===== src/rtl/vga_grid_scanner_if.sv =====
// Display-side bundle of the raster scanner: scan coordinates out, ROM colour
// back in, registered VGA signals out.
interface vga_grid_scanner_if;
  logic [5:0]  o_game_x;
  logic [5:0]  o_game_y;
  logic [3:0]  o_grid_x;
  logic [3:0]  o_grid_y;
  logic        o_active;
  logic        o_frame_start;
  logic [23:0] i_rgb;
  logic [23:0] o_vga_rgb;
  logic        o_hsync;
  logic        o_vsync;
  logic        o_blank_n;

  modport master (
    output o_game_x, o_game_y, o_grid_x, o_grid_y, o_active, o_frame_start,
    output o_vga_rgb, o_hsync, o_vsync, o_blank_n,
    input  i_rgb
  );

  modport slave (
    input  o_game_x, o_game_y, o_grid_x, o_grid_y, o_active, o_frame_start,
    input  o_vga_rgb, o_hsync, o_vsync, o_blank_n,
    output i_rgb
  );
endinterface


===== src/rtl/vga_grid_scanner.sv =====
// VGA raster timing with incremental game-cell coordinates; registers the
// combinational ROM colour and keeps sync/blank aligned with it.
module vga_grid_scanner #(
  parameter int H_ACTIVE = 640,
  parameter int H_FP     = 16,
  parameter int H_SYNC   = 96,
  parameter int H_BP     = 48,
  parameter int V_ACTIVE = 480,
  parameter int V_FP     = 10,
  parameter int V_SYNC   = 2,
  parameter int V_BP     = 33,
  parameter int CELL     = 10
) (
  input logic                i_clk,
  input logic                i_rst,
  vga_grid_scanner_if.master bus
);
  localparam int H_TOTAL  = H_ACTIVE + H_FP + H_SYNC + H_BP;
  localparam int V_TOTAL  = V_ACTIVE + V_FP + V_SYNC + V_BP;
  localparam int HW       = $clog2(H_TOTAL);
  localparam int VW       = $clog2(V_TOTAL);
  localparam int HS_START = H_ACTIVE + H_FP;
  localparam int HS_END   = HS_START + H_SYNC;
  localparam int VS_START = V_ACTIVE + V_FP;
  localparam int VS_END   = VS_START + V_SYNC;

  logic [HW-1:0] h_cnt_p0;
  logic [VW-1:0] v_cnt_p0;
  logic [3:0]    grid_x_p0;
  logic [3:0]    grid_y_p0;
  logic [5:0]    game_x_p0;
  logic [5:0]    game_y_p0;
  logic          h_last;
  logic          v_last;
  logic          h_cell_run;
  logic          v_cell_run;
  logic          active_p0;
  logic          hsync_p0;
  logic          vsync_p0;

  logic [23:0]   rgb_p1;
  logic          hsync_p1;
  logic          vsync_p1;
  logic          blank_n_p1;

  assign h_last     = (h_cnt_p0 == HW'(H_TOTAL - 1));
  assign v_last     = (v_cnt_p0 == VW'(V_TOTAL - 1));
  // Cell counters advance only up to the last visible pixel/line, then clear
  // so they read 0 through the blanking interval.
  assign h_cell_run = (h_cnt_p0 < HW'(H_ACTIVE - 1));
  assign v_cell_run = (v_cnt_p0 < VW'(V_ACTIVE - 1));
  assign active_p0  = (h_cnt_p0 < HW'(H_ACTIVE)) && (v_cnt_p0 < VW'(V_ACTIVE));
  assign hsync_p0   = !((h_cnt_p0 >= HW'(HS_START)) && (h_cnt_p0 < HW'(HS_END)));
  assign vsync_p0   = !((v_cnt_p0 >= VW'(VS_START)) && (v_cnt_p0 < VW'(VS_END)));

  // Stage 0: raster and cell counters
  always_ff @(posedge i_clk) begin
    if (i_rst) begin
      h_cnt_p0  <= '0;
      v_cnt_p0  <= '0;
      grid_x_p0 <= '0;
      game_x_p0 <= '0;
      grid_y_p0 <= '0;
      game_y_p0 <= '0;
    end else begin
      h_cnt_p0 <= h_last ? '0 : h_cnt_p0 + HW'(1);
      if (h_cell_run) begin
        if (grid_x_p0 == 4'(CELL - 1)) begin
          grid_x_p0 <= '0;
          game_x_p0 <= game_x_p0 + 6'd1;
        end else begin
          grid_x_p0 <= grid_x_p0 + 4'd1;
        end
      end else begin
        grid_x_p0 <= '0;
        game_x_p0 <= '0;
      end
      if (h_last) begin
        v_cnt_p0 <= v_last ? '0 : v_cnt_p0 + VW'(1);
        if (v_cell_run) begin
          if (grid_y_p0 == 4'(CELL - 1)) begin
            grid_y_p0 <= '0;
            game_y_p0 <= game_y_p0 + 6'd1;
          end else begin
            grid_y_p0 <= grid_y_p0 + 4'd1;
          end
        end else begin
          grid_y_p0 <= '0;
          game_y_p0 <= '0;
        end
      end
    end
  end

  // Stage 1: registered colour with matching sync and blank
  always_ff @(posedge i_clk) begin
    if (i_rst) begin
      rgb_p1     <= '0;
      blank_n_p1 <= 1'b0;
      hsync_p1   <= 1'b1;
      vsync_p1   <= 1'b1;
    end else begin
      rgb_p1     <= active_p0 ? bus.i_rgb : '0;
      blank_n_p1 <= active_p0;
      hsync_p1   <= hsync_p0;
      vsync_p1   <= vsync_p0;
    end
  end

  assign bus.o_game_x      = game_x_p0;
  assign bus.o_game_y      = game_y_p0;
  assign bus.o_grid_x      = grid_x_p0;
  assign bus.o_grid_y      = grid_y_p0;
  assign bus.o_active      = active_p0;
  assign bus.o_frame_start = (h_cnt_p0 == '0) && (v_cnt_p0 == '0);
  assign bus.o_vga_rgb     = rgb_p1;
  assign bus.o_hsync       = hsync_p1;
  assign bus.o_vsync       = vsync_p1;
  assign bus.o_blank_n     = blank_n_p1;
endmodule


===== src/flat_wrapper.sv =====
// flat-port wrapper written by rule: the top's interface ports become plain ports
module vga_grid_scanner_flat 
#(
  parameter int H_ACTIVE = 640,
  parameter int H_FP     = 16,
  parameter int H_SYNC   = 96,
  parameter int H_BP     = 48,
  parameter int V_ACTIVE = 480,
  parameter int V_FP     = 10,
  parameter int V_SYNC   = 2,
  parameter int V_BP     = 33,
  parameter int CELL     = 10
)
  (i_clk, i_rst, bus_o_game_x, bus_o_game_y, bus_o_grid_x, bus_o_grid_y, bus_o_active, bus_o_frame_start, bus_o_vga_rgb, bus_o_hsync, bus_o_vsync, bus_o_blank_n, bus_i_rgb);
  vga_grid_scanner_if bus_i ();
  input logic i_clk;
  input logic i_rst;
  output wire logic [$bits(bus_i.o_game_x)-1:0] bus_o_game_x;
  output wire logic [$bits(bus_i.o_game_y)-1:0] bus_o_game_y;
  output wire logic [$bits(bus_i.o_grid_x)-1:0] bus_o_grid_x;
  output wire logic [$bits(bus_i.o_grid_y)-1:0] bus_o_grid_y;
  output wire logic [$bits(bus_i.o_active)-1:0] bus_o_active;
  output wire logic [$bits(bus_i.o_frame_start)-1:0] bus_o_frame_start;
  output wire logic [$bits(bus_i.o_vga_rgb)-1:0] bus_o_vga_rgb;
  output wire logic [$bits(bus_i.o_hsync)-1:0] bus_o_hsync;
  output wire logic [$bits(bus_i.o_vsync)-1:0] bus_o_vsync;
  output wire logic [$bits(bus_i.o_blank_n)-1:0] bus_o_blank_n;
  input wire logic [$bits(bus_i.i_rgb)-1:0] bus_i_rgb;
  assign bus_o_game_x = bus_i.o_game_x;
  assign bus_o_game_y = bus_i.o_game_y;
  assign bus_o_grid_x = bus_i.o_grid_x;
  assign bus_o_grid_y = bus_i.o_grid_y;
  assign bus_o_active = bus_i.o_active;
  assign bus_o_frame_start = bus_i.o_frame_start;
  assign bus_o_vga_rgb = bus_i.o_vga_rgb;
  assign bus_o_hsync = bus_i.o_hsync;
  assign bus_o_vsync = bus_i.o_vsync;
  assign bus_o_blank_n = bus_i.o_blank_n;
  assign bus_i.i_rgb = bus_i_rgb;
  vga_grid_scanner #(.H_ACTIVE(H_ACTIVE), .H_FP(H_FP), .H_SYNC(H_SYNC), .H_BP(H_BP), .V_ACTIVE(V_ACTIVE), .V_FP(V_FP), .V_SYNC(V_SYNC), .V_BP(V_BP), .CELL(CELL)) u_core (.i_clk(i_clk), .i_rst(i_rst), .bus(bus_i));
endmodule

===== config.mk =====
export PLATFORM = asap7
export DESIGN_NAME = vga_grid_scanner_flat
export DESIGN_NICKNAME = d
export VERILOG_FILES = /design/src/rtl/vga_grid_scanner_if.sv /design/src/rtl/vga_grid_scanner.sv /design/src/flat_wrapper.sv
export SDC_FILE = /design/constraint.sdc
export NUM_CORES = 1
export LEC_CHECK = 0
export BUFFER_PORTS_ARGS = -buffer_cell BUFx2_ASAP7_75t_R
export CORE_UTILIZATION = 35
export CORNER = BC
export DETAILED_ROUTE_END_ITERATION = 16
export PLACE_DENSITY = 0.55
export SYNTH_ARGS = -nofsm -noshare
export SYNTH_HDL_FRONTEND = slang
export SYNTH_SLANG_ARGS = --single-unit

===== constraint.sdc =====
# times in ps, capacitances in fF
create_clock -name i_clk -period 230 [get_ports i_clk]
set_input_delay 11.5 -clock i_clk [delete_from_list [all_inputs] [get_ports i_clk]]
set_output_delay 11.5 -clock i_clk [all_outputs]
set_load 1 [all_outputs]

===== asap7_excerpts/config.mk =====
# From asap7/config.mk (excerpt)
# A value set with ?= is a default, which the design's own settings replace.
export DONT_USE_CELLS          = *x1p*_ASAP7* *xp*_ASAP7*
export DONT_USE_CELLS          += SDF* ICG*
export PLACE_DENSITY ?= 0.60
export MIN_ROUTING_LAYER       ?= M2
export MIN_CLK_ROUTING_LAYER   ?= M4
export MAX_ROUTING_LAYER       ?= M7

===== asap7_excerpts/tech.lef =====
# From asap7/lef/asap7_tech_1x_201209.lef (excerpt)
LAYER M2
  TYPE ROUTING ;
  DIRECTION HORIZONTAL ;
  WIDTH 0.018 ;
  PITCH 0.045 0.036 ;
END M2
LAYER M3
  TYPE ROUTING ;
  DIRECTION VERTICAL ;
  PITCH 0.036 ;
  WIDTH 0.018 ;
END M3
LAYER M4
  TYPE ROUTING ;
  DIRECTION HORIZONTAL ;
  PITCH 0.048 ;
  WIDTH 0.024 ;
END M4
LAYER M5
  TYPE ROUTING ;
  DIRECTION VERTICAL ;
  PITCH 0.048 ;
  WIDTH 0.024 ;
END M5
LAYER M6
  TYPE ROUTING ;
  DIRECTION HORIZONTAL ;
  PITCH 0.064 ;
  WIDTH 0.032 ;
END M6
LAYER M7
  TYPE ROUTING ;
  DIRECTION VERTICAL ;
  PITCH 0.064 ;
  WIDTH 0.032 ;
  TYPE ROUTING ;
  DIRECTION VERTICAL ;
END M7
# From asap7/lef/asap7sc7p5t_28_R_1x_220121a.lef (excerpt)
SITE asap7sc7p5t
  CLASS CORE ;
  SIZE 0.054 BY 0.270 ;
END asap7sc7p5t

===== asap7_excerpts/setRC.tcl =====
# From asap7/setRC.tcl (excerpt)
# Resistance in kohm and capacitance in fF, per um of wire. Final timing uses extracted values instead.
set_layer_rc -layer M2 -resistance 4.62311E-02 -capacitance 1.84542E-01
set_layer_rc -layer M3 -resistance 3.63251E-02 -capacitance 1.53955E-01
set_layer_rc -layer M4 -resistance 2.03083E-02 -capacitance 1.89434E-01
set_layer_rc -layer M5 -resistance 1.93005E-02 -capacitance 1.71593E-01
set_layer_rc -layer M6 -resistance 1.18619E-02 -capacitance 1.76146E-01
set_layer_rc -layer M7 -resistance 1.25311E-02 -capacitance 1.47030E-01
set_wire_rc -signal -resistance 3.23151E-02 -capacitance 1.73323E-01
set_wire_rc -clock -resistance 5.13971E-02 -capacitance 1.44549E-01

===== asap7_excerpts/cells.lib =====
/* Parts of the Liberty data used for synthesis and timing (excerpt, values as in the source). It
   holds, for a selection of cell families, the type with the most total area after synthesis of the
   first run. It also covers part of the worst setup path after layout of the first run. Some of
   that path's arcs have their delay table, with only the index points near the path's slews and
   loads. Further tables are examples, with their first few index points only. All files have the
   units and conditions of the first. Everything else is left out. */
/* asap7/lib/NLDM/asap7sc7p5t_AO_RVT_FF_nldm_211120.lib.gz */
library (asap7sc7p5t_AO_RVT_FF_nldm_211120) {
  delay_model : table_lookup;
  capacitive_load_unit (1,ff);
  leakage_power_unit : "1pW";
  time_unit : "1ps";
  voltage_unit : "1V";
  nom_temperature : 0;
  nom_voltage : 0.77;
  operating_conditions (PVT_0P77V_0C) {
    process : 1;
    temperature : 0;
    voltage : 0.77;
  }
  lu_table_template (delay_template_7x7_x1) {
    variable_1 : input_net_transition;
    variable_2 : total_output_net_capacitance;
  }
  cell (AOI21x1_ASAP7_75t_R) {
    area : 0.11664;
    pin (Y) {
      direction : output;
      function : "(!A1 * !B) + (!A2 * !B)";
      timing () {
        related_pin : "A2";
        timing_sense : negative_unate;
        timing_type : combinational;
        cell_rise (delay_template_7x7_x1) {
          index_1 ("10, 20");
          index_2 ("0.36, 0.72");
          values ( \
            "7.76555, 8.77546", \
            "9.39493, 10.5845" \
          );
        }
      }
    }
    pin (A1) {
      direction : input;
      capacitance : 1.23979;
    }
    pin (A2) {
      direction : input;
      capacitance : 1.08977;
    }
    pin (B) {
      direction : input;
      capacitance : 1.24162;
    }
  }
}
/* asap7/lib/NLDM/asap7sc7p5t_INVBUF_RVT_FF_nldm_220122.lib.gz */
library (asap7sc7p5t_INVBUF_RVT_FF_nldm_211120) {
  lu_table_template (delay_template_7x7_x1) {
    variable_1 : input_net_transition;
    variable_2 : total_output_net_capacitance;
  }
  cell (BUFx6f_ASAP7_75t_R) {
    area : 0.1458;
    pin (Y) {
      direction : output;
      function : "A";
      timing () {
        related_pin : "A";
        timing_sense : positive_unate;
        timing_type : combinational;
        cell_fall (delay_template_7x7_x1) {
          index_1 ("20, 40");
          index_2 ("11.52, 23.04");
          values ( \
            "20.795, 25.6444", \
            "25.426, 30.38" \
          );
        }
      }
    }
    pin (A) {
      direction : input;
      capacitance : 1.33316;
    }
  }
  cell (INVx1_ASAP7_75t_R) {
    area : 0.04374;
    leakage_power () {
      value : 32.6162;
    }
    pin (Y) {
      direction : output;
      function : "!A";
    }
    pin (A) {
      direction : input;
      capacitance : 0.683716;
    }
  }
}
/* asap7/lib/NLDM/asap7sc7p5t_SIMPLE_RVT_FF_nldm_211120.lib.gz */
library (asap7sc7p5t_SIMPLE_RVT_FF_nldm_250407) {
  lu_table_template (delay_template_7x7) {
    variable_1 : input_net_transition;
    variable_2 : total_output_net_capacitance;
  }
  power_lut_template (power_template_7x7) {
    variable_1 : input_transition_time;
    variable_2 : total_output_net_capacitance;
  }
  cell (AND3x1_ASAP7_75t_R) {
    area : 0.08748;
    cell_leakage_power : 64.4823;
    leakage_power () {
      value : 64.4823;
    }
    pin (Y) {
      direction : output;
      function : "(A * B * C)";
      internal_power () {
        related_pin : "C";
        rise_power (power_template_7x7) {
          index_1 ("5, 10");
          index_2 ("0.72, 1.44");
          values ( \
            "0.362125, 0.371959", \
            "0.351447, 0.361175" \
          );
        }
      }
    }
    pin (A) {
      direction : input;
      capacitance : 0.653322;
    }
    pin (B) {
      direction : input;
      capacitance : 0.612447;
    }
    pin (C) {
      direction : input;
      capacitance : 0.645417;
    }
  }
  cell (OR3x1_ASAP7_75t_R) {
    area : 0.08748;
    pin (Y) {
      direction : output;
      function : "(A) + (B) + (C)";
      timing () {
        related_pin : "B";
        timing_sense : positive_unate;
        timing_type : combinational;
        cell_fall (delay_template_7x7) {
          index_1 ("5, 10, 20, 40");
          index_2 ("0.72, 1.44");
          values ( \
            "19.2169, 21.7814", \
            "20.2748, 22.8326", \
            "22.4748, 25.0305", \
            "25.9875, 28.6273" \
          );
        }
      }
    }
    pin (A) {
      direction : input;
      capacitance : 0.653695;
    }
    pin (B) {
      direction : input;
      capacitance : 0.613187;
    }
    pin (C) {
      direction : input;
      capacitance : 0.646268;
    }
  }
  cell (OR5x1_ASAP7_75t_R) {
    area : 0.11664;
    cell_leakage_power : 60.5018;
    leakage_power () {
      value : 60.5018;
    }
    pin (Y) {
      direction : output;
      function : "(A) + (B) + (C) + (D) + (E)";
    }
    pin (A) {
      direction : input;
      capacitance : 0.56734;
    }
    pin (B) {
      direction : input;
      capacitance : 0.522478;
    }
    pin (C) {
      direction : input;
      capacitance : 0.520474;
    }
    pin (D) {
      direction : input;
      capacitance : 0.52088;
    }
    pin (E) {
      direction : input;
      capacitance : 0.561649;
    }
  }
}
/* asap7/lib/NLDM/asap7sc7p5t_SEQ_RVT_FF_nldm_220123.lib */
library (asap7sc7p5t_SEQ_RVT_FF_nldm_220123) {
  lu_table_template (delay_template_7x7) {
    variable_1 : input_net_transition;
    variable_2 : total_output_net_capacitance;
  }
  power_lut_template (passive_power_template_7x1) {
    variable_1 : input_transition_time;
  }
  cell (DFFHQNx1_ASAP7_75t_R) {
    area : 0.2916;
    leakage_power () {
      value : 150.698;
    }
    pin (QN) {
      direction : output;
      function : "IQN";
      timing () {
        related_pin : "CLK";
        timing_sense : non_unate;
        timing_type : rising_edge;
        cell_fall (delay_template_7x7) {
          index_1 ("5, 10, 20");
          index_2 ("1.44, 2.88, 5.76");
          values ( \
            "35.789, 41.5655, 50.4255", \
            "37.3171, 43.095, 51.954", \
            "40.0331, 45.8049, 54.6668" \
          );
        }
      }
    }
    pin (CLK) {
      direction : input;
      capacitance : 0.52201;
      internal_power () {
        when : "(!D * !QN)";
        fall_power (passive_power_template_7x1) {
          index_1 ("5, 10");
          values ( \
            "0.729938, 0.724046" \
          );
        }
      }
    }
    pin (D) {
      direction : input;
      capacitance : 0.62135;
    }
    ff (IQN,IQNN) {
      clocked_on : "CLK";
      next_state : "!D";
    }
  }
}

======== The excerpt's cells in the synthesized netlist of the first run ========
instances and area
  library cell                   count  area of all instances (um^2)
  DFFHQNx1                       67     19.537
  AND3x1                         49     4.287
  INVx1                          55     2.406
  OR5x1                          13     1.516
  OR3x1                          14     1.225
  AOI21x1                        6      0.700
  types not in the excerpt (21)  116    11.941
  total                          320    41.611

======== Slew, load and delay along the final worst setup path of the first run ========
Loads are pin plus wire capacitance. Wire resistance can move a delay away from a plain table lookup.
launch
  path kind ............................... register -> register
  clock arrival at the launching flip-flop .. 45.8 ps
arc by arc
  library cell  arc        edge in and out  wire delay to the input (ps)  input slew (ps)  load (fF)  arc delay (ps)
  DFFHQNx1      CLK -> QN  rise -> fall     0.0                           17.0             1.45       39.2
  OR5x1         E -> Y     fall -> fall     0.2                           17.4             1.55       37.0
  OR5x1         C -> Y     fall -> fall     0.1                           16.0             3.22       40.9
  BUFx6f        A -> Y     fall -> fall     0.4                           25.1             15.08      21.0
  BUFx3         A -> Y     fall -> fall     4.7                           23.5             8.00       23.6
  OR3x1         B -> Y     fall -> fall     0.7                           17.6             0.70       21.9
  AO21x1        A2 -> Y    fall -> fall     0.1                           8.6              1.18       15.9
  AOI21x1       A2 -> Y    fall -> rise     0.1                           10.1             0.71       8.7
at the end point
  arrival time ............................ 260.1 ps
  required time ........................... 266.3 ps
  setup slack ............................. 6.2 ps

==> metrics.md, run 1 <==
| Metric | Value |
|---|---|
| Fin area | about 58 µm² |
| Antenna-violating nets left | 0 |
| Arrival time at the worst endpoint | about 260 ps |
| Internal power | 747 µW |
| Sequential share of power | 0.472 |
| Mean post-synth cell area | about 0.13 µm² |
| FF-to-FF path depth | 7 |
| Max Buffers Root-to-Sink | 2 |
| PostCTS Resize Cnt | 0 |
| Core Region | about 120 µm² |
| RD Place Congestion | approximately 0.5 |
| Pin count of the biggest net entering global routing | 27 |
| Cells along the critical path | OR5x1 > OR5x1 > BUFx6f > BUFx3 > OR3x1 > AO21x1 > AOI21x1 |
| Top delay family on crit path | simple AND/OR/NAND/NOR gates |
| Vias in the first global route | approximately 3200 |
| Lkg Pwr | ~38 nW |
| Root Buffer Master | BUFx4 |
| Worst slew pin tran | approximately 54 ps |
| Highest metal layer with signal wires | M5 |
| Yosys reg bits | 67 |
| PnR worst setup slack | about 6 ps |
| Fin crit period | approximately 220 ps |
| Max Cap Violations | 0 |
| Clock transition at path regs | ~18 ps |
| Layout cell share with drive strength beyond 1 | 0.460 |
| CP max-delay cell | OR5x1 |
| Critical Path Most Common Cell | OR5x1 |
| Initial Util | 0.355 |
| Post-synthesis cell area | between 40 and 50 µm² |
| DRT iter0 DRCs | 51 |
| Worst Path Max Fanout | 18 |
| Slew Limit Fails | 0 |
| Number of CTS-inserted buffers | 9 |
| Via density | 5.83 |
| Status | completed |
| Post-synth ARST share | 0 |
| Yosys warnings | 1 |
| WL M3 | between 300 and 400 µm |
| Max_slew headroom | 0.830 |
| Wl on M2 | approximately 380 µm |
| Total Routing Usage GR | 0.0634 |
| Placed cell areas | about 50 µm² |
| Worst stage delay on the critical path | 41 ps |
| HPWL Detailed | ~590 µm |
| RSZ-0062 raised after global routing | false |
| Die Width | ~13 µm |
| Routed M4 length | between 70 and 80 µm |
| Grt total ovfl | 0 |
| Buf+Inv Stages, Crit Path | 2 |
| Sw Pwr | ~220 µW |
| Final hold vios | 0 |
| Worst path required time | between 200 and 300 ps |
| Layout area overhead | 39.0% |
| Comb pwr share | 0.113 |
| Die height | 12.9 µm |
| Top Ports | 75 |
| Ant. Diodes | 0 |
| Net count after synthesis | 346 |
| Ys flop type | DFFHQNx1 |
| Total chip power | ~970 µW |
| Worst skew pair latency | ~47 ps |
| Final setup vio count | 0 |
| Die Area | about 170 µm² |
| Clock power share | 0.415 |
| # rows | 40 |
| Post-place setup slack | 10.8 ps |
| Crit path launch type | flop |
| WL final | around 860 µm |
| CTS tree | built |
| Peak Freq | 4.47 GHz |
| Yosys cell types | 27 |
| Critical path type | flop to flop |
| Peak VDD IR | 6.78 mV |
| Period utilisation layout | 0.973 |
| H-Tree Depth | 3 |
| Nets | 512 |
| First-pass GRT wire length | about 1400 µm |
| Sink Count | 67 |
| # DRC | 0 |
| Switching Fraction | 0.231 |
| Via Count | 3328 |
| Layout Skew | 3.24 ps |
| CP Depth | 7 |
| Pwr Density | roughly 17000 mW/mm² |
| Drt pass-1 iters | 3 |
| Hold Crit Class | primary input to flop |
| Critical path capture point type | flop |
| Post-Syn Instances | 320 |
| Routed WL per cell | between 1 and 1.5 µm |
| Sequential area share after synthesis | 0.470 |
| Number of I/O port buffers | 74 |
| Min-Delay Path Depth | 4 |
-- power by group through the flow --
stage               registers (mW)  clock network [mW]  logic [mW]
detailed placement           0.475                   0      0.0825
global route                 0.460               0.422       0.116
global placement             0.475                   0      0.0821
finish                       0.459               0.403       0.110
floorplan                    0.476                   0      0.0485
CTS                          0.459               0.409       0.110
-- cells in the mapped netlist (4+ instances only) --
| cell | number | share of area |
|---|---|---|
| AND2x2 | 14 | 0.029 |
| AND3x1 | 49 | 0.10 |
| AND4x1 | 7 | 0.017 |
| AO21x1 | 7 | 0.015 |
| AOI21x1 | 6 | 0.017 |
| BUFx2 | 13 | 0.023 |
| BUFx3 | 4 | 0.0084 |
| DFFHQNx1 | 67 | 0.47 |
| INVx1 | 55 | 0.058 |
| NAND2x1 | 17 | 0.036 |
| OA211x2 | 4 | 0.011 |
| OA21x2 | 5 | 0.012 |
| OAI21x1 | 10 | 0.028 |
| OR3x1 | 14 | 0.029 |
| OR4x1 | 12 | 0.029 |
| OR5x1 | 13 | 0.036 |
| XNOR2x2 | 5 | 0.019 |
| XOR2x2 | 5 | 0.019 |
-- worst paths after layout --
path / start / end / slack, ps
hold reg to reg: u_core.bus.o_game_x[4]$_SDFFE_PP0P_ / u_core.bus.o_game_x[4]$_SDFFE_PP0P_ / 49
setup reg to reg: u_core.h_cnt_p0[4]$_SDFF_PP0_ / u_core.bus.o_game_y[4]$_SDFFE_PP0P_ / 6
hold / removal: i_rst / u_core.bus.o_game_y[2]$_SDFFE_PP0P_ / 9
setup / recovery: u_core.h_cnt_p0[4]$_SDFF_PP0_ / u_core.bus.o_game_y[4]$_SDFFE_PP0P_ / 6
-- metrics by stage --
| stage | hold slack [ps] | cells | utilization | TNS (ps) |
|---|---|---|---|---|
| floorplan | 11.5 | 320 | - | -1.70 |
| global placement | 23.5 | 481 | 0.428 | 0 |
| detailed placement | 23.6 | 481 | 0.428 | 0 |
| CTS | 7.38 | 571 | 0.493 | 0 |
| global route | 7.18 | 571 | 0.493 | 0 |
| finish | 8.77 | 571 | 0.493 | 0 |
-- logic make-up (layout without fill, tap and decap cells) --
logic type	after synthesis	in the layout	share of synthesized area
xor+xnor	11	11	0.0427
simple gates	134	134	0.300
flops	67	67	0.470
compound gates	36	36	0.0988
buf+inv	72	243	0.0890
-- layer usage --
layer,vias up,track usage
M7,-,0
M3,153,0.115
M6,0,0
M5,0,0.0229
M4,40,0.0209
M1,1411,-
M2,1724,0.154
-- sequential cells by signal, indices dropped and copies added (netlist names), 4 cells and up --
| register | cells |
|---|---|
| u_core.v_cnt_p0 | 10 |
| u_core.h_cnt_p0 | 10 |
| u_core.bus.o_grid_y | 4 |
| u_core.bus.o_game_x | 6 |
| u_core.bus.o_grid_x | 4 |
| u_core.bus.o_vga_rgb | 24 |
| u_core.bus.o_game_y | 6 |
-- cell type report --
class                           count  area, µm²
Clock inverter                      3      0.277
Inverter                           55       2.41
Timing Repair Buffer              172       12.9
Tap cell                           80       2.33
Fill cell                         608       59.4
Clock buffer                       13       1.94
Multi-Input combinational cell    181       18.4
Sequential cell                    67       19.6
-- worst register-to-register path, stage by stage, from the launching register on --
cell and delay [ps]:
DFFHQNx1 39, OR5x1 37, OR5x1 41, BUFx6f 21, BUFx3 28, OR3x1 23, AO21x1 16, AOI21x1 9
-- placed cells by master, fill, tap and decap left out, types with 9 or more instances in the layout --
master and instances:
INVx1 55, DFFHQNx1 66, OAI21x1 10, OR3x1 14
AND2x2 14, BUFx4 9, OR4x1 12, BUFx2 148
OR5x1 13, NAND2x1 17, BUFx3 23, AND3x1 49
-- timing repair --
| item | 4_1_cts | 5_1_grt |
|---|---|---|
| setup buffers | 0 | 0 |
| hold buffers | 74 | 0 |
| endpoints found under the hold margin | 30 | 0 |
Power figures use the tool's default switching activity.
==> run 2: changes to the inputs <==
CELL_PAD_IN_SITES_DETAIL_PLACEMENT = 0   (was not set)
CELL_PAD_IN_SITES_GLOBAL_PLACEMENT = 1   (was not set)
PLACE_DENSITY = 0.68   (was 0.55)
==> metrics.md, run 2 (same netlist as run 1, synthesis figures left out) <==
| Metric | Value |
|---|---|
| Status | completed |
| Max Cap Violations | 0 (unchanged) |
| Lkg Pwr | 37.8 nW (+0.47%) |
| Top Ports | 75 (unchanged) |
| Layout cell share with drive strength beyond 1 | 0.465 (+0.00516) |
| Smallest hold slack | 7.97 ps (-0.798 ps) |
| Worst skew pair latency | 48 ps (about the same) |
| Fin area | 57.9 µm² (about the same) |
| Layout area overhead | 39.1% (about the same) |
| PnR worst setup slack | 6.36 ps (+0.193 ps) |
| Hold Crit Class | primary input to flop |
| Root Buffer Master | BUFx4 |
| Max Buffers Root-to-Sink | 2 (unchanged) |
| Via density | 5.91 (+1.4%) |
| RD Place Congestion | 0.521 (+6.2%) |
| CTS tree | built |
| Fin crit period | 224 ps (-0.193 ps) |
| Final hold vios | 0 (unchanged) |
| Sink Count | 67 (unchanged) |
| # DRC | 0 (unchanged) |
| Reg2Reg Setup Slack | 6 ps (about the same) |
| WL final | 865 µm (+1.1%) |
| M4 global-route usage | 0.0236 (+0.00265) |
| Core Region | 117 µm² (unchanged) |
| # rows | 40 (unchanged) |
| Worst slew pin tran | 72.5 ps (+18.2 ps) |
| Max reg flops | 24 (unchanged) |
| Worst Path Max Fanout | 21 (+3) |
| Pwr Density | 16400 mW/mm² (-2.2%) |
| Critical Path Most Common Cell | OR5x1 |
| H-Tree Depth | 3 (unchanged) |
| Ant. Diodes | 0 (unchanged) |
| DRT iter0 DRCs | 83 (+63%) |
| Number of I/O port buffers | 74 (unchanged) |
| Commonest non-fill, non-tap cells in the layout | 148 x BUFx2, 65 x DFFHQNx1, 55 x INVx1 |
| Worst path required time | 269 ps (+3 ps) |
| GR Util M3 | 0.120 (+0.00591) |
| Vias in the first global route | 3204 (+0.31%) |
| Die Area | 166 µm² (unchanged) |
| M2 GRT Util | 0.150 (-0.00460) |
| Placed cell areas | 50.4 µm² (+0.29%) |
| Cells along the critical path | OR5x1 > OR5x1 > BUFx6f > OR4x1 > XNOR2x1 > AND3x1 |
| HPWL Detailed | 592 µm (+0.36%) |
| Post-place setup slack | 8.52 ps (-2.27 ps) |
| Nets | 513 (+0.20%) |
| Crit path launch type | flop |
| Pin count of the biggest net entering global routing | 22 (-19%) |
| Clock transition at path regs | 20 ps (about the same) |
| Worst stage delay on the critical path | 46 ps (+5 ps) |
| Critical path capture point type | flop |
| Slew Limit Fails | 0 (unchanged) |
| Total chip power | 951 µW (-2.2%) |
| Layer with the highest usage | M2 |
| Peak VDD IR | 7.59 mV (+12%) |
| Die height | 12.9 µm (unchanged) |
| Antenna-violating nets left | 0 (unchanged) |
| Total Routing Usage GR | 0.0652 (+0.00181) |
| Peak Freq | 4.47 GHz (about the same) |
| Routed WL per cell | 1.51 µm (+0.87%) |
| Arrival time at the worst endpoint | 263 ps (+3 ps) |
| Critical path type | flop to flop |
| Top delay family on crit path | simple AND/OR/NAND/NOR gates |
| CP max-delay cell | OR5x1 |
| Number of CTS-inserted buffers | 9 (unchanged) |
| Period utilisation layout | 0.972 (about the same) |
| Most common cell after layout, fill and taps aside | BUFx2 |
| Die Width | 12.9 µm (unchanged) |
| Buf+Inv Stages, Crit Path | 1 (-1) |
| Layout Skew | 3.81 ps (+0.571 ps) |
| Drt pass-1 iters | 4 (+1) |
| Grt total ovfl | 0 (unchanged) |
| Final setup vio count | 0 (unchanged) |
| Via Count | 3382 (+1.6%) |
| Setup_tns | 0 ps (unchanged) |
| RSZ-0062 raised after global routing | false |
| Max_slew headroom | 0.773 (-0.0569) |
| First-pass GRT wire length | 1410 µm (+1.4%) |
| Initial Util | 0.355 (unchanged) |
[run 2: changes by cell type in the layout (fill, tap and decap cells not counted), sizes merged]
cell,change
INV,+2
BUF,-1
[run 2: routing by layer]
layer	wire length, µm	vias to the layer above
M6	0	0
M1	-	1413
M3	382	173
M4	78	42
M5	37	0
M7	0	-
M2	367	1754
[run 2: power by group]
part / internal (mW) / switching [mW]
sequential: 0.452 / 0.00747
combinational: 0.0670 / 0.0431
clock: 0.197 / 0.185
total: 0.716 / 0.235
[run 2: worst paths after layout]
path / startpoint / cells after the start / endpoint
max: u_core.h_cnt_p0[0]$_SDFF_PP0_ / 6 / u_core.bus.o_grid_y[3]$_SDFFE_PP0P_
min: bus_i_rgb[8] / 5 / u_core.bus.o_vga_rgb[8]$_SDFF_PP0_
max reg2reg: u_core.h_cnt_p0[0]$_SDFF_PP0_ / 6 / u_core.bus.o_grid_y[3]$_SDFFE_PP0P_
min reg2reg: u_core.bus.o_game_x[0]$_SDFFE_PP0P_ / 2 / u_core.bus.o_game_x[0]$_SDFFE_PP0P_
[run 2: through the flow]
step | instances | util
2_1_floorplan | 320 | -
3_3_place_gp | 482 | 0.430
3_5_place_dp | 482 | 0.430
4_1_cts | 572 | 0.494
5_1_grt | 572 | 0.494
6_report | 572 | 0.494
[run 2: timing repair]
action | in CTS | in global routing
hold endpoints to repair | 30 | 0
setup buffers | 0 | 0
endpoints found under the setup margin | 1 | 0
resized for setup | 2 | 0
hold buffers | 74 | 0
[run 2: worst min-delay path: stages]
cell,delay (ps)
BUFx2,11
BUFx2,12
BUFx2,12
AND3x1,10
BUFx2,12
[run 2: area by class of cell]
type	count	area, µm²
Clock buffer	11	1.59
Fill cell	603	59.4
Multi-Input combinational cell	181	18.4
Clock inverter	5	0.496
Timing Repair Buffer	173	13.1
Tap cell	80	2.33
Sequential cell	67	19.6
Inverter	55	2.41
==> run 3: changes to the inputs <==
BUFFER_PORTS_ARGS = -buffer_cell BUFx4_ASAP7_75t_R   (was -buffer_cell BUFx2_ASAP7_75t_R)
CAP_MARGIN = 20   (was not set)
==> metrics.md, run 3 (same netlist as run 1, synthesis figures left out) <==
| Metric | Value |
|---|---|
| Status | completed |
| Max Cap Violations | 0 (unchanged) |
| Drt pass-1 iters | 3 (-1) |
| Sink Count | 67 (unchanged) |
| Die Area | 166 µm² (unchanged) |
| Root Buffer Master | BUFx4 |
| Most common cell after layout, fill and taps aside | BUFx4 |
| Ant. Diodes | 0 (unchanged) |
| # rows | 40 (unchanged) |
| Comb pwr share | 0.122 (+0.006) |
| H-Tree Depth | 3 (unchanged) |
| Nets | 493 (-3.9%) |
| HPWL Detailed | 600 µm (+1.3%) |
| Clock transition at path regs | 18 ps (-2 ps) |
| Worst path required time | 269 ps (about the same) |
| Worst Path Max Fanout | 21 (unchanged) |
| Critical path capture point type | flop |
| Period utilisation layout | 0.956 (-0.0168) |
| Final setup vio count | 0 (unchanged) |
| Max_slew headroom | 0.804 (+0.0311) |
| Initial Util | 0.355 (unchanged) |
| Switching Fraction | 0.229 (-0.0186) |
| Grt total ovfl | 0 (unchanged) |
| Crit path launch type | flop |
| Antenna-violating nets left | 0 (unchanged) |
| Pin count of the biggest net entering global routing | 22 (unchanged) |
| Via Count | 3301 (-2.4%) |
| Multi-input combinational cell area | 18.4 µm² (about the same) |
| PnR worst setup slack | 10.2 ps (+3.86 ps) |
| Worst slew pin tran | 62.6 ps (-9.94 ps) |
| Max reg flops | 24 (unchanged) |
| RD Place Congestion | 0.513 (-1.5%) |
| Arrival time at the worst endpoint | 259 ps (-4 ps) |
| Slew Limit Fails | 0 (unchanged) |
| Sequential share of power | 0.474 (-0.009) |
| Vias in the first global route | 3140 (-2.0%) |
| Post-CTS setup buffers | 0 (unchanged) |
| Peak Freq | 4.55 GHz (+1.8%) |
| Peak VDD IR | 8.64 mV (+14%) |
| Die height | 12.9 µm (unchanged) |
| Worst stage delay on the critical path | 49 ps (+3 ps) |
| Buf+Inv Stages, Crit Path | 1 (unchanged) |
| Hold Crit Class | primary input to flop |
| Routed WL per cell | 1.55 µm (+2.4%) |
| Commonest non-fill, non-tap cells in the layout | 83 x BUFx4, 66 x DFFHQNx1, 55 x INVx1 |
| CP max-delay cell | OR5x2 |
| Layout cell share with drive strength beyond 1 | 0.443 (-0.0227) |
| Critical path type | flop to flop |
| Post-place setup slack | 3.02 ps (-5.49 ps) |
| Core Region | 117 µm² (unchanged) |
| Number of I/O port buffers | 74 (unchanged) |
| Total Routing Usage GR | 0.0639 (-0.00133) |
| # DRC | 0 (unchanged) |
| Worst skew pair latency | 47 ps (about the same) |
| Top Ports | 75 (unchanged) |
| Fill count | 598 (-0.83%) |
| Non-Filler Instances | 552 (-3.5%) |
| Layout area overhead | 40.8% |
| Cells along the critical path | OR5x1 > OR5x2 > BUFx6f > OR4x1 > XNOR2x1 > AND3x1 |
| Pwr Density | 16600 mW/mm² (+0.75%) |
| Fin crit period | 220 ps (-3.86 ps) |
| Lkg Pwr | 39.4 nW (+4.3%) |
| Clock power share | 0.405 (+0.003) |
| CTS tree | built |
| Top delay family on crit path | simple AND/OR/NAND/NOR gates |
| DRT iter0 DRCs | 100 (+20%) |
| Max Buffers Root-to-Sink | 2 (unchanged) |
| Layout Skew | 2.99 ps (-0.819 ps) |
| Placed cells | 482 (unchanged) |
| FF/Latch Area | 19.6 µm² (about the same) |
| Internal power | 748 µW (+4.5%) |
| Die Width | 12.9 µm (unchanged) |
| Final hold vios | 0 (unchanged) |
| Sw Pwr | 222 µW (-5.7%) |
| RSZ-0062 raised after global routing | false |
| Number of CTS-inserted buffers | 9 (unchanged) |
| Via density | 5.98 (+1.1%) |
| WL final | 855 µm (-1.2%) |
| First-pass GRT wire length | 1400 µm (-1.1%) |
[run 3: cell count changes in the layout (fill, tap and decap cells not counted), sizes merged]
cell	previous run	this run
INV	60	58
BUF	184	166
[run 3: stage by stage]
stage	utilization	instance area, µm²	total power [mW]	hold WS, ps	setup TNS, ps
after floorplan	-	41.6	0.525	11.5	-1.70
after global placement	0.448	52.5	0.572	29.2	0
after detailed placement	0.448	52.5	0.573	29.3	0
after CTS	0.497	58.2	0.973	1.01	0
after global routing	0.500	58.6	0.995	0.144	0
final	0.500	58.6	0.970	2.32	0
[run 3: power groups by stage]
stage / sequential (mW) / clock [mW] / combinational (mW)
floorplan: 0.476 / 0 / 0.0485
detailed placement: 0.475 / 0 / 0.0978
global route: 0.459 / 0.412 / 0.124
CTS: 0.459 / 0.397 / 0.117
finish: 0.459 / 0.393 / 0.118
global placement: 0.475 / 0 / 0.0975
[run 3: what timing repair did]
action / CTS / global route
hold endpoints to repair: 30 / 4
resized for setup: 0 / 2
hold buffers: 50 / 4
setup endpoints to repair: 0 / 2
[run 3: routing by layer]
layer,global-route usage,wire (µm),vias to the layer above
M5,0.0221,26,0
M7,0,0,-
M4,0.0274,84,42
M1,-,-,1373
M2,0.151,366,1717
M6,0,0,0
M3,0.115,378,169
[run 3: worst min-delay path, delay by kind of cell]
family	cells	cell delay (ps)
buf+inv	3	40
simple gates	1	10
[run 3: area by class of cell]
cell class | instances | area share
Clock buffer | 13 | 0.0316
Clock inverter | 3 | 0.00498
Inverter | 55 | 0.0411
Multi-Input combinational cell | 181 | 0.314
Sequential cell | 67 | 0.334
Tap cell | 80 | 0.0398
Timing Repair Buffer | 153 | 0.235
[run 3: final timing paths]
check | startpoint | to | slack, ps | cells after the start
setup / recovery | u_core.h_cnt_p0[0]$_SDFF_PP0_ | u_core.bus.o_grid_y[3]$_SDFFE_PP0P_ | 10 | 6
hold / removal | bus_i_rgb[12] | u_core.bus.o_vga_rgb[12]$_SDFF_PP0_ | 2 | 4
setup reg to reg | u_core.h_cnt_p0[0]$_SDFF_PP0_ | u_core.bus.o_grid_y[3]$_SDFFE_PP0P_ | 10 | 6
hold reg to reg | u_core.bus.o_game_x[0]$_SDFFE_PP0P_ | u_core.bus.o_game_x[0]$_SDFFE_PP0P_ | 48 | 2
